[config.mk]
export PLATFORM = ihp-sg13g2
export DESIGN_NAME = timestamp_reader
export DESIGN_NICKNAME = d
export VERILOG_FILES = /design/src/rtl/timestamp_reader.sv
export SDC_FILE = /design/constraint.sdc
export NUM_CORES = 1
export LEC_CHECK = 0
export BUFFER_PORTS_ARGS = -buffer_cell sg13g2_buf_2
export CAP_MARGIN = 20
export CORE_ASPECT_RATIO = 1.1
export CORE_MARGIN = 30
export CORE_UTILIZATION = 30
export CTS_BUF_LIST = sg13g2_buf_16
export CTS_CLUSTER_SIZE = 8
export DETAILED_ROUTE_END_ITERATION = 8
export GPL_ROUTABILITY_DRIVEN = 1
export SLEW_MARGIN = 20
export SYNTH_ARGS = -nofsm -noshare
export SYNTH_HDL_FRONTEND = slang
export SYNTH_SLANG_ARGS = --single-unit
[constraint.sdc]
create_clock -name CLK -period 1.3 [get_ports CLK]
set_input_delay 0.26 -clock CLK [delete_from_list [all_inputs] [get_ports CLK]]
set_output_delay 0.26 -clock CLK [all_outputs]
set_load 0.02 [all_outputs]
[src/rtl/timestamp_reader.sv]
`timescale 1ns/1ps
// timestamp_reader
// Reads captured timestamps out of the capture-and-serialise timestamper.
// Waits for the (synchronised) INT flag, clocks the captured word in over
// SPI (MSB first), pulses RSTCAPT to re-arm the timestamper, and holds the
// word in a one-entry valid/ready output register for the host.
//
// Ports
//   CLK       system clock, rising edge
//   RST       asynchronous active-high reset
//   INT       timestamper capture flag (asynchronous, synchronised here)
//   SDO       serial data from the timestamper
//   SCLK      SPI clock, idles low
//   CE_N      SPI chip enable, active low
//   RSTCAPT   re-arm pulse to the timestamper, SCLK_DIV cycles wide
//   TS_DATA   last timestamp read
//   TS_VALID  TS_DATA holds an unconsumed word
//   TS_READY  host accepts TS_DATA when TS_VALID & TS_READY
//   BUSY      high in every state except IDLE
module timestamp_reader #(
  parameter int WIDTH    = 4,
  parameter int SCLK_DIV = 2
) (
  input  logic             CLK,
  input  logic             RST,
  input  logic             INT,
  input  logic             SDO,
  output logic             SCLK,
  output logic             CE_N,
  output logic             RSTCAPT,
  output logic [WIDTH-1:0] TS_DATA,
  output logic             TS_VALID,
  input  logic             TS_READY,
  output logic             BUSY
);

  localparam int DW = (SCLK_DIV > 1) ? $clog2(SCLK_DIV) : 1;
  localparam int BW = $clog2(WIDTH + 1);
  localparam logic [DW-1:0] DIV_LAST = DW'(SCLK_DIV - 1);
  localparam logic [BW-1:0] BIT_ALL  = BW'(WIDTH);

  typedef enum logic [2:0] {
    S_INIT, S_IDLE, S_SETUP, S_SHI, S_SLO, S_REARM, S_WAITCLR
  } state_e;

  state_e           state_q, state_d;
  logic [DW-1:0]    div_q, div_d;
  logic [BW-1:0]    bit_q, bit_d;
  logic [WIDTH-1:0] shift_q, shift_d;
  logic [WIDTH-1:0] data_q, data_d;
  logic             valid_q, valid_d;
  logic             sclk_q, sclk_d;
  logic             ce_n_q, ce_n_d;
  logic             rc_q, rc_d;
  logic             int_meta_q, int_s_q;
  logic             div_done;

  assign div_done = (div_q == DIV_LAST);

  // Two-flop synchroniser for the asynchronous INT flag.
  always_ff @(posedge CLK or posedge RST) begin
    if (RST) begin
      int_meta_q <= 1'b0;
      int_s_q    <= 1'b0;
    end else begin
      int_meta_q <= INT;
      int_s_q    <= int_meta_q;
    end
  end

  always_ff @(posedge CLK or posedge RST) begin
    if (RST) begin
      state_q <= S_INIT;
      div_q   <= '0;
      bit_q   <= '0;
      shift_q <= '0;
      data_q  <= '0;
      valid_q <= 1'b0;
      sclk_q  <= 1'b0;
      ce_n_q  <= 1'b1;
      rc_q    <= 1'b0;
    end else begin
      state_q <= state_d;
      div_q   <= div_d;
      bit_q   <= bit_d;
      shift_q <= shift_d;
      data_q  <= data_d;
      valid_q <= valid_d;
      sclk_q  <= sclk_d;
      ce_n_q  <= ce_n_d;
      rc_q    <= rc_d;
    end
  end

  always_comb begin
    state_d = state_q;
    div_d   = div_q;
    bit_d   = bit_q;
    shift_d = shift_q;
    data_d  = data_q;
    valid_d = valid_q & ~TS_READY;   // host consumption; a load below overrides
    sclk_d  = sclk_q;
    ce_n_d  = ce_n_q;
    rc_d    = rc_q;

    unique case (state_q)
      // INIT is entered from reset with RSTCAPT low, so its first cycle only
      // raises RSTCAPT; after that it shares REARM's pulse-width count.
      S_INIT, S_REARM: begin
        if (!rc_q) begin
          rc_d  = 1'b1;
          div_d = '0;
        end else if (div_done) begin
          rc_d    = 1'b0;
          div_d   = '0;
          state_d = S_WAITCLR;
        end else begin
          div_d = div_q + DW'(1);
        end
      end

      // The synchronised flag lags the pin, so wait until it has really
      // dropped before looking for the next capture.
      S_WAITCLR: begin
        if (!int_s_q) state_d = S_IDLE;
      end

      S_IDLE: begin
        if (int_s_q && (!valid_q || TS_READY)) begin
          state_d = S_SETUP;
          ce_n_d  = 1'b0;
          div_d   = '0;
          bit_d   = '0;
        end
      end

      // SDO is captured on the edge that raises SCLK, i.e. while it still
      // holds the value presented during the preceding low phase.
      S_SETUP: begin
        if (div_done) begin
          state_d = S_SHI;
          sclk_d  = 1'b1;
          div_d   = '0;
          shift_d = (shift_q << 1) | WIDTH'(SDO);
          bit_d   = bit_q + BW'(1);
        end else begin
          div_d = div_q + DW'(1);
        end
      end

      S_SHI: begin
        if (div_done) begin
          state_d = S_SLO;
          sclk_d  = 1'b0;
          div_d   = '0;
        end else begin
          div_d = div_q + DW'(1);
        end
      end

      S_SLO: begin
        if (div_done) begin
          div_d = '0;
          if (bit_q < BIT_ALL) begin
            state_d = S_SHI;
            sclk_d  = 1'b1;
            shift_d = (shift_q << 1) | WIDTH'(SDO);
            bit_d   = bit_q + BW'(1);
          end else begin
            // CE_N release, word load and re-arm all happen on this edge.
            state_d = S_REARM;
            ce_n_d  = 1'b1;
            data_d  = shift_q;
            valid_d = 1'b1;
            rc_d    = 1'b1;
          end
        end else begin
          div_d = div_q + DW'(1);
        end
      end

      default: state_d = S_INIT;
    endcase
  end

  assign SCLK     = sclk_q;
  assign CE_N     = ce_n_q;
  assign RSTCAPT  = rc_q;
  assign TS_DATA  = data_q;
  assign TS_VALID = valid_q;
  assign BUSY     = (state_q != S_IDLE);

endmodule

==> results of run 1 <==
## kinds of logic after synthesis
| kind of cell | after synthesis |
|---|---|
| buffers and inverters | 12 |
| and+or+nand+nor | 42 |
| muxes | 11 |
| DFF | 21 |
| AOI/OAI and AO/OA | 27 |
## metal layers
layer | up-vias | part of all wire [%] | global-route usage [%]
Metal5 | - | 0 | 0
Metal2 | 379 | 57 | 6.314
Metal3 | 10 | 41 | 3.529
Metal1 | 457 | - | -
Metal4 | 0 | 1.7 | 0
## synthesized netlist by cell type
library cell,instances
a21o_1,2
a21oi_1,12
a22oi_1,4
and2_1,3
and3_1,2
and4_1,1
buf_4,2
buf_8,2
dfrbpq_1,21
inv_1,7
inv_8,1
mux2_1,11
nand2_1,10
nand2_2,1
nand2b_1,4
nand2b_2,1
nand3_1,5
nand3b_1,1
nand4_1,1
nor2_1,7
nor2_2,1
nor2b_1,1
nor2b_2,1
nor3_1,2
o21ai_1,9
or3_1,1
## stage by stage
stage,area (µm²),instances,hold WS (ps)
floorplan,2005,113,183.6
global placement,2105,130,185.5
detailed placement,2105,130,184.2
CTS,2348,138,190.3
global route,2348,138,200.2
finish,2348,138,190.1
## worst max-delay path: cells and delay by family (launching register included)
| family | cells | cell delay, ps |
|---|---|---|
| AOI/OAI and AO/OA | 1 | 150 |
| buffers and inverters | 1 | 170 |
| DFF | 1 | 250 |
| muxes | 1 | 130 |
| and+or+nand+nor | 3 | 310 |
## registers in the layout, summed over array words and instances, names as in the netlist
register	flops
int_s_q	1
TS_VALID	1
RSTCAPT	1
SCLK	1
TS_DATA	4
int_meta_q	1
shift_q	4
bit_q	3
div_done	1
CE_N	1
state_q	3
## cell type report
| cell class | count | area [µm²] | share of cell area (%) |
|---|---|---|---|
| clock buffer | 5 | 226.8 | 9.660 |
| clock inverter | 3 | 16.33 | 0.6955 |
| inverter | 8 | 56.25 | 2.396 |
| multi-input combinational | 80 | 843.7 | 35.94 |
| sequential | 21 | 1029 | 43.82 |
| timing repair buffer | 21 | 176.0 | 7.496 |
## worst min path at each step
stage | slack (ps) | start | endpoint
CTS | 190 | int_meta_q | int_s_q
detailed placement | 180 | int_meta_q | int_s_q
global placement | 190 | int_meta_q | int_s_q
floorplan | 180 | int_meta_q | int_s_q
finish | 190 | int_meta_q | int_s_q
global route | 200 | int_meta_q | int_s_q
## power by group
part	switching, µW	internal, µW
logic	530	468
registers	176	1270
clock network	203	566
total	909	2310
==> summary.txt, run 1 <==
Outcome
  • Run status: finished, final reports clean

Drt
  • Drt pass-1 iters: 4
  • Remaining antenna violation count: 0
  • Metal3 Wirelength: 1351 µm
  • Avg WL per Cell: 23.84 µm
  • Drt drc: 0
  • DR vias/cell: 6.130
  • DRT Metal2 WL: 1880 µm
  • Routed wire length: 3290 µm
  • Via count: 846
  • Iteration-0 DRC count of the detailed router: 41
  • Routed wl Metal4: 57 µm

Placement
  • GP Congestion: 0.4779
  • Post-DP HPWL: 2585 µm
  • Placement Setup Slack: 174.0 ps
  • PortBufs: 13

Critical path
  • R2r setup slk: 180 ps
  • Critical Path RT: 1310 ps
  • Setup CP Type: flip-flop to flip-flop
  • R2R Path End: bit_q[1]
  • R2r startpoint: state_q[0]
  • Crit-path slowest cell: dfrbpq_1
  • CP Capture Type: flip-flop
  • Arr. time, crit path: 1140 ps
  • Worst setup path startpoint: state_q[0]
  • Cell count of the worst reg-to-reg path: 6
  • CP peak stage delay: 250 ps
  • Critical Path Fanout Max: 7
  • CP cell instances: buf_1, nor2_1, nand3_1, a22oi_1, mux2_1, nand2_1
  • Termination of the worst setup path: bit_q[1]
  • Worst setup SP type: flip-flop

Global route
  • Global-route wire length before repair: 5385 µm
  • Total Routing Usage GR: 2.381%
  • Vias in the first global route: 847
  • Overflow after GRT: 0
  • Antenna violations before repair: 0
  • Largest net degree at the start of global routing: 9

CTS
  • Clk slew on worst S/H paths: 20 ps
  • Post-CTS setup buffers: 0
  • Clk sinks: 21
  • Clock latency at the later pin of the worst-skew pair: 130 ps
  • CTS Hold Bufs: 0
  • H-Tree Depth: 2
  • Clk Tree Root Cell: buf_16
  • TritonCTS clock tree: done
  • TritonCTS buffer count: 5
  • Post-cts sizing count: 0
  • CTS max path bufs: 2

Logic synthesis
  • Share of synthesized area spent on multiplexers: 9.956%
  • Sequential share of the synthesized area: 51.32%
  • Unique masters post-synth: 26
  • Simple-Gate Fraction of Synth Area: 19.19%
  • Yosys warns: 1
  • Main combinational cell family by area after synthesis: simple AND/OR/NAND/NOR gates
  • Yosys top cell by area: dfrbpq_1
  • Synth Register Bits: 21
  • Syn Nets: 118
  • Synthesized cell area: 2005 µm²
  • Ranking of synthesized cells by area: dfrbpq_1, mux2_1, a21oi_1
  • Avg Cell Area, Syn: 17.74 µm²
  • Compound-cell area share of the yosys netlist: 12.93%
  • Mapped Cells: 113
  • XOR/XNOR share of the synthesized area: 0%
  • Share of the synthesized area in the top cell type: 51.32%

Die
  • Row cnt: 22
  • Core area: 6427 µm²
  • Die X-Extent: 137.9 µm
  • DIE HEIGHT: 145.7 µm
  • I/O pin count: 14
  • Starting density of the core: 31.20%
  • Total Die Area: 20,100 µm²
  • Tap cells: 0

STA
  • Final hold violations: 0
  • Skew final: 0.4780 ps
  • RSZ-0062 raised after global routing: false
  • Fin crit share: 86.49%
  • Fin worst setup slack: 175.6 ps
  • Min Clock Period, post-route: 1124 ps
  • Setup violations, final: 0
  • Max Clk Rate: 889.4 MHz
  • Count of pins over their slew limit: 0
  • Total negative setup slack: 0 ps
  • Max-fanout violation count: 0
  • Normalized max-slew margin: 91.27%
  • Worst Tran Pin Value: 218.9 ps

Cells and area
  • Commonest non-fill, non-tap cell in the layout: dfrbpq_1
  • Share of layout cells above drive strength 1: 16.67%
  • # diodes: 0
  • Util after Layout: 36.53%
  • Fill count: 413
  • Synth-to-Final Area Change: 17.10%
  • Most frequent cells in the layout: dfrbpq_1, buf_2, a21oi_1
  • Fin nets: 142

Power and ir drop
  • Leakage power: 0.2694 µW
  • Peak supply drop: 4.965 mV
  • P per Cell Area: 1370 nW/µm²
  • Final total power: 3217 µW

Min path
  • WHS Path Cells: 0
  • Worst min-delay path class: flip-flop to flip-flop

Run
  • MaxCap Viol Count: 0
(Power assumes the default switching activity.)
==> inputs of run 2 (changes only) <==
ABC_AREA = 1   (was unset)
==> run 2 against run 1 <==
Net effect:
- die area up 0.36%
- critical path depth decreased by 3
- final area increased by 1.3%
- total power is 5.9% lower
- setup slack better by 40 ps
- maximum frequency increased by 3.7%
- clock power is 1% higher
- register-to-register slack gained 70 ps
- flip-flop and latch count unchanged
- worst hold slack about the same
- final cell count up 15%
- critical endpoint is now BUSY
- highest routed layer unchanged
==> summary.txt, run 2 <==
Outcome
  • Run status: finished, final reports clean (unchanged)

STA
  • Normalized max-slew margin: 90.99% (was 91.27%)
  • Fin crit share: 83.39% (was 86.49%)
  • Max Clk Rate: 922.5 MHz (was 889.4 MHz)
  • Worst Tran Pin Value: 226.0 ps (was 218.9 ps)
  • Skew final: 3.032 ps (was 0.4780 ps)
  • Total negative setup slack: 0 ps (unchanged)
  • RSZ-0062 raised after global routing: false (unchanged)
  • Count of pins over their slew limit: 0 (unchanged)
  • Min Clock Period, post-route: 1084 ps (was 1124 ps)
  • Fin worst setup slack: 216.0 ps (was 175.6 ps)
  • Final hold violations: 0 (unchanged)
  • Max-fanout violation count: 0 (unchanged)
  • Setup violations, final: 0 (unchanged)

Min path
  • Hold Path End: int_s_q (unchanged)
  • WHS Path Cells: 0 (unchanged)
  • Worst min-delay path class: flip-flop to flip-flop (unchanged)
  • Hold path start: int_meta_q (unchanged)

Placement
  • Inst Count DP: 151 (was 130)
  • Post-DP HPWL: 2577 µm (was 2585 µm)
  • Placement Setup Slack: 274.9 ps (was 174.0 ps)
  • PortBufs: 13 (unchanged)
  • GP Congestion: 0.4780 (was 0.4779)

CTS
  • TritonCTS buffer count: 5 (unchanged)
  • Clock latency at the later pin of the worst-skew pair: 130 ps (about the same)
  • CTS max path bufs: 2 (unchanged)
  • Clk sinks: 21 (unchanged)
  • CTS Hold Bufs: 0 (unchanged)
  • Post-cts sizing count: 0 (unchanged)
  • H-Tree Depth: 2 (unchanged)
  • Clk slew on worst S/H paths: 20 ps (about the same)
  • Post-CTS setup buffers: 0 (unchanged)
  • TritonCTS clock tree: done (unchanged)
  • Clk Tree Root Cell: buf_16 (unchanged)

Logic synthesis
  • Syn Nets: 141 (was 118)
  • Sequential share of the synthesized area: 50.99% (was 51.32%)
  • Mapped Cells: 136 (was 113)
  • Ranking of synthesized cells by area: dfrbpq_1, nand2_1, nor2_1 (was dfrbpq_1, mux2_1, a21oi_1)
  • Yosys warns: 1 (unchanged)
  • Dominant synthesized flop cell: dfrbpq_1 (unchanged)
  • Synth Register Bits: 21 (unchanged)
  • Post-synth top cells: nand2_1, dfrbpq_1, nor2_1 (was dfrbpq_1, a21oi_1, mux2_1)
  • Unique masters post-synth: 20 (was 26)
  • Share of the synthesized area in the top cell type: 50.99% (was 51.32%)
  • Synthesized cell area: 2018 µm² (was 2005 µm²)
  • Yosys top cell by area: dfrbpq_1 (unchanged)
  • Count leader, synth: nand2_1 (was dfrbpq_1)
  • Avg Cell Area, Syn: 14.84 µm² (was 17.74 µm²)

Cells and area
  • Most frequent cells in the layout: nand2_1, dfrbpq_1, nor2_1 (was dfrbpq_1, buf_2, a21oi_1)
  • Share of layout cells above drive strength 1: 19.50% (was 16.67%)
  • Fill count: 427 (was 413)
  • # diodes: 0 (unchanged)
  • Synth-to-Final Area Change: 17.90% (was 17.10%)
  • Non-Filler Instances: 159 (was 138)
  • Multi-input gate area: 892.7 µm² (was 843.7 µm²)
  • Fin nets: 163 (was 142)
  • Commonest non-fill, non-tap cell in the layout: nand2_1 (was dfrbpq_1)
  • Seq. cell area: 1029 µm² (unchanged)

Global route
  • Metal4 Usage GRT: 0.06693% (was 0%)
  • Routing usage on Metal2: 5.489% (was 6.314%)
  • Overflow after GRT: 0 (unchanged)
  • Antenna violations before repair: 0 (unchanged)
  • Vias in the first global route: 898 (was 847)
  • Metal3 usage: 4.156% (was 3.529%)
  • Largest net degree at the start of global routing: 9 (unchanged)
  • Grt peak-use layer: Metal2 (unchanged)
  • Global-route wire length before repair: 5385 µm (unchanged)
  • Total Routing Usage GR: 2.391% (was 2.381%)

Critical path
  • Arr. time, crit path: 820 ps (was 1140 ps)
  • R2r startpoint: state_q[0] (unchanged)
  • R2r setup slk: 250 ps (was 180 ps)
  • R2R Path End: state_q[2] (was bit_q[1])
  • Critical Path Fanout Max: 7 (unchanged)
  • Worst setup SP type: flip-flop (unchanged)
  • Critical Path RT: 1040 ps (was 1310 ps)
  • Setup CP Type: flip-flop to output port (was flip-flop to flip-flop)
  • CP Capture Type: output port (was flip-flop)
  • Cell count of the worst reg-to-reg path: 7 (was 6)

Drt
  • Via count: 890 (was 846)
  • DR vias/cell: 5.597 (was 6.130)
  • Iteration-0 DRC count of the detailed router: 33 (was 41)
  • Avg WL per Cell: 21.01 µm (was 23.84 µm)
  • Drt drc: 0 (unchanged)
  • Drt pass-1 iters: 4 (unchanged)
  • Remaining antenna violation count: 0 (unchanged)
  • Routed wire length: 3340 µm (was 3290 µm)

Power and ir drop
  • P per Cell Area: 1273 nW/µm² (was 1370 nW/µm²)
  • Psw: 898.3 µW (was 908.6 µW)
  • Int Pwr: 2129 µW (was 2308 µW)
  • Final total power: 3027 µW (was 3217 µW)
  • Comb pwr share: 29.1% (was 31.0%)
  • Sequential power share: 45.2% (was 45.1%)
  • Sw frac: 29.67% (was 28.24%)
  • Peak supply drop: 11.08 mV (was 4.965 mV)
  • Clk pwr share: 25.8% (was 23.9%)
  • Leakage power: 0.2662 µW (was 0.2694 µW)

Die
  • DIE HEIGHT: 146.0 µm (was 145.7 µm)
  • Starting density of the core: 31.20% (about the same)
  • Row cnt: 22 (unchanged)
  • Die X-Extent: 138.2 µm (was 137.9 µm)
  • Tap cells: 0 (unchanged)
  • I/O pin count: 14 (unchanged)
  • Total Die Area: 20,180 µm² (was 20,100 µm²)
  • Core area: 6467 µm² (was 6427 µm²)

Run
  • MaxCap Viol Count: 0 (unchanged)
==> run 2: worst max-delay path: stages, from the launching register on <==
cell,delay (ps)
dfrbpq_1,230
inv_1,100
nand3_1,200
buf_2,160
==> run 2: worst max-delay path by stage <==
stage                            end  startpoint
after floorplan           state_q[2]  state_q[0]
after CTS                       BUSY  state_q[1]
after global routing      state_q[2]  state_q[0]
after global placement    state_q[0]  state_q[0]
final                           BUSY  state_q[1]
after detailed placement  state_q[2]  state_q[0]
==> run 2: cell type report <==
class                   instances  share of cell area [%]
multi-input cells             102                   37.53
inverters                      12                   3.051
flip-flops and latches         21                   43.25
clock inverters                 3                  0.6865
repair buffers                 16                   5.950
clock buffers                   5                   9.535
==> run 2: cell families after synthesis <==
family | count (synthesis) | synth area share (%)
mux | 4 | 3.597
simple gates | 86 | 34.62
xor+xnor | 2 | 1.439
compound gates | 10 | 4.585
buf+inv | 13 | 4.766
flops | 21 | 50.99
==> run 2: power groups by stage <==
| stage | clock network, µW | logic (µW) | registers, µW |
|---|---|---|---|
| after global routing | 813 | 991 | 1390 |
| after detailed placement | 0 | 884 | 1370 |
| after CTS | 790 | 893 | 1370 |
| after floorplan | 0 | 638 | 1390 |
| after global placement | 0 | 883 | 1370 |
| final | 780 | 880 | 1370 |
==> run 2: metrics by stage <==
stage / instance area [µm²] / hold slack, ps / utilization (%)
6_report: 2379 / 190.3 / 36.78
5_1_grt: 2379 / 193.5 / 36.78
4_1_cts: 2379 / 190.9 / 36.78
3_5_place_dp: 2136 / 187.2 / 33.02
3_3_place_gp: 2136 / 184.9 / 33.02
2_1_floorplan: 2018 / 183.6 / -
==> run 2: layer usage <==
layer | up-vias | routed length (µm)
Metal4 | 0 | 71
Metal2 | 386 | 1713
Metal5 | - | 0
Metal1 | 494 | -
Metal3 | 10 | 1554
==> inputs of run 3 (changes only) <==
clock period = 1.1 ns   (was 1.3 ns; I/O delays follow)
==> run 3 against run 2 <==
Net effect:
- non-clock buffer count is 3 higher
- die area stayed put
- utilization is 0.65 points higher
- count of clock-buffer cells in the layout stayed put
- routed wire length is 5.1% higher
- final cell count is 1.9% higher
- global-route usage is 0.18 points higher
- sequential power is 19% higher
==> summary.txt, run 3 (same netlist as run 2, synthesis figures left out) <==
Global route
  • Total Routing Usage GR: 2.567% (was 2.391%)
  • Largest net degree at the start of global routing: 9 (unchanged)
  • Global-route wire length before repair: 5587 µm (was 5385 µm)
  • Overflow after GRT: 0 (unchanged)
  • Antenna violations before repair: 0 (unchanged)
  • Vias in the first global route: 919 (was 898)

CTS
  • CTS max path bufs: 2 (unchanged)
  • TritonCTS buffer count: 5 (unchanged)
  • Clk Tree Root Cell: buf_16 (unchanged)
  • H-Tree Depth: 2 (unchanged)
  • Clk slew on worst S/H paths: 20 ps (about the same)
  • Clock latency at the later pin of the worst-skew pair: 140 ps (was 130 ps)
  • CTS Hold Bufs: 0 (unchanged)
  • TritonCTS clock tree: done (unchanged)
  • Clk sinks: 21 (unchanged)

Critical path
  • Setup CP Type: flip-flop to output port (unchanged)
  • CP Capture Type: output port (unchanged)
  • Arr. time, crit path: 790 ps (was 820 ps)
  • Critical Path Fanout Max: 7 (unchanged)
  • Worst setup SP type: flip-flop (unchanged)
  • Critical Path RT: 880 ps (was 1040 ps)

Cells and area
  • Share of layout cells above drive strength 1: 22.22% (was 19.50%)
  • Fill count: 424 (was 427)
  • Util after Layout: 37.43% (was 36.78%)
  • Synth-to-Final Area Change: 19.96% (was 17.90%)
  • # diodes: 0 (unchanged)
  • Most frequent cells in the layout: nand2_1, dfrbpq_1, nor2_1, buf_2, inv_1 (was nand2_1, dfrbpq_1, nor2_1)
  • Seq. cell area: 1031 µm² (was 1029 µm²)
  • Commonest non-fill, non-tap cell in the layout: nand2_1 (unchanged)
  • Multi-input gate area: 907.2 µm² (was 892.7 µm²)
  • Fin nets: 166 (was 163)

Placement
  • GP Congestion: 0.4813 (was 0.4780)
  • Post-DP HPWL: 2682 µm (was 2577 µm)
  • PortBufs: 13 (unchanged)

Drt
  • Drt pass-1 iters: 4 (unchanged)
  • Drt drc: 0 (unchanged)
  • Avg WL per Cell: 21.67 µm (was 21.01 µm)
  • Routed wire length: 3510 µm (was 3340 µm)
  • Iteration-0 DRC count of the detailed router: 38 (was 33)
  • DR vias/cell: 5.574 (was 5.597)
  • Via count: 903 (was 890)
  • Remaining antenna violation count: 0 (unchanged)

STA
  • Max-fanout violation count: 0 (unchanged)
  • Min Clock Period, post-route: 1012 ps
  • Count of pins over their slew limit: 0 (unchanged)
  • Fin crit share: 91.98%
  • Normalized max-slew margin: 92.66% (was 90.99%)
  • Setup violations, final: 0 (unchanged)
  • Max Clk Rate: 988.4 MHz
  • Worst Tran Pin Value: 184.0 ps (was 226.0 ps)
  • Skew final: 2.154 ps (was 3.032 ps)
  • Hold WS: 173.9 ps (was 190.3 ps)
  • Final hold violations: 0 (unchanged)

Outcome
  • Run status: finished, final reports clean (unchanged)

Die
  • I/O pin count: 14 (unchanged)
  • Die X-Extent: 138.2 µm (unchanged)
  • Row cnt: 22 (unchanged)
  • Core area: 6467 µm² (unchanged)
  • DIE HEIGHT: 146.0 µm (unchanged)
  • Tap cells: 0 (unchanged)
  • Total Die Area: 20,180 µm² (unchanged)
  • Starting density of the core: 31.20% (unchanged)

Power and ir drop
  • Leakage power: 0.2645 µW (was 0.2662 µW)
  • Peak supply drop: 6.671 mV (was 11.08 mV)
  • P per Cell Area: 1491 nW/µm² (was 1273 nW/µm²)

Run
  • MaxCap Viol Count: 0 (unchanged)

Min path
  • Worst min-delay path class: input port to flip-flop (was flip-flop to flip-flop)
-- run 3: layer usage --
| layer | track usage [%] | routed length [µm] | up-vias |
|---|---|---|---|
| Metal1 | - | - | 500 |
| Metal2 | 6.270 | 1954 | 397 |
| Metal3 | 4.225 | 1523 | 6 |
| Metal5 | 0 | 0 | - |
| Metal4 | 0 | 32 | 0 |
-- run 3: cell type report --
type | count | area share [%]
sequential | 21 | 42.58
multi-input combinational | 102 | 37.48
timing repair buffer | 19 | 6.822
clock buffer | 5 | 9.370
inverter | 12 | 3.073
clock inverter | 3 | 0.6747
-- run 3: critical path, cell delays in order (launching register included) --
cell,delay (ps)
dfrbpq_1,250
inv_2,70
nand3_1,110
buf_1,120
buf_2,110
-- run 3: repair_timing --
action	CTS	global route
setup buffers	0	0
endpoints found under the setup margin	0	8
resized for setup	0	4
-- run 3: metrics by stage --
step | setup TNS (ps) | total power [µW] | instance area (µm²) | instances | setup slack [ps]
4_1_cts | 0 | 3618 | 2402 | 162 | 41.98
5_1_grt | -2.669 | 3830 | 2420 | 162 | -2.669
2_1_floorplan | 0 | 2395 | 2018 | 136 | 176.2
6_report | 0 | 3609 | 2420 | 162 | 88.27
3_3_place_gp | 0 | 2678 | 2159 | 154 | 65.90
3_5_place_dp | 0 | 2686 | 2159 | 154 | 72.16
-- run 3: power breakdown --
part / switching [µW] / internal, µW
Clock: 245 / 669
Combinational: 653 / 411
Sequential: 177 / 1450
Total: 1080 / 2530
-- run 3: final timing paths --
| kind | start | end | slack [ps] | cells past startpoint |
|---|---|---|---|---|
| worst max-delay path | state_q[1] | BUSY | 90 | 4 |
| worst min-delay path | INT | int_meta_q | 170 | 1 |
| worst max register to register | state_q[0] | bit_q[1] | 100 | 8 |
| worst min register to register | int_meta_q | int_s_q | 190 | 0 |
| max in group asynchronous | RST | state_q[0] | 470 | 3 |
| min in group asynchronous | RST | int_meta_q | 420 | 2 |
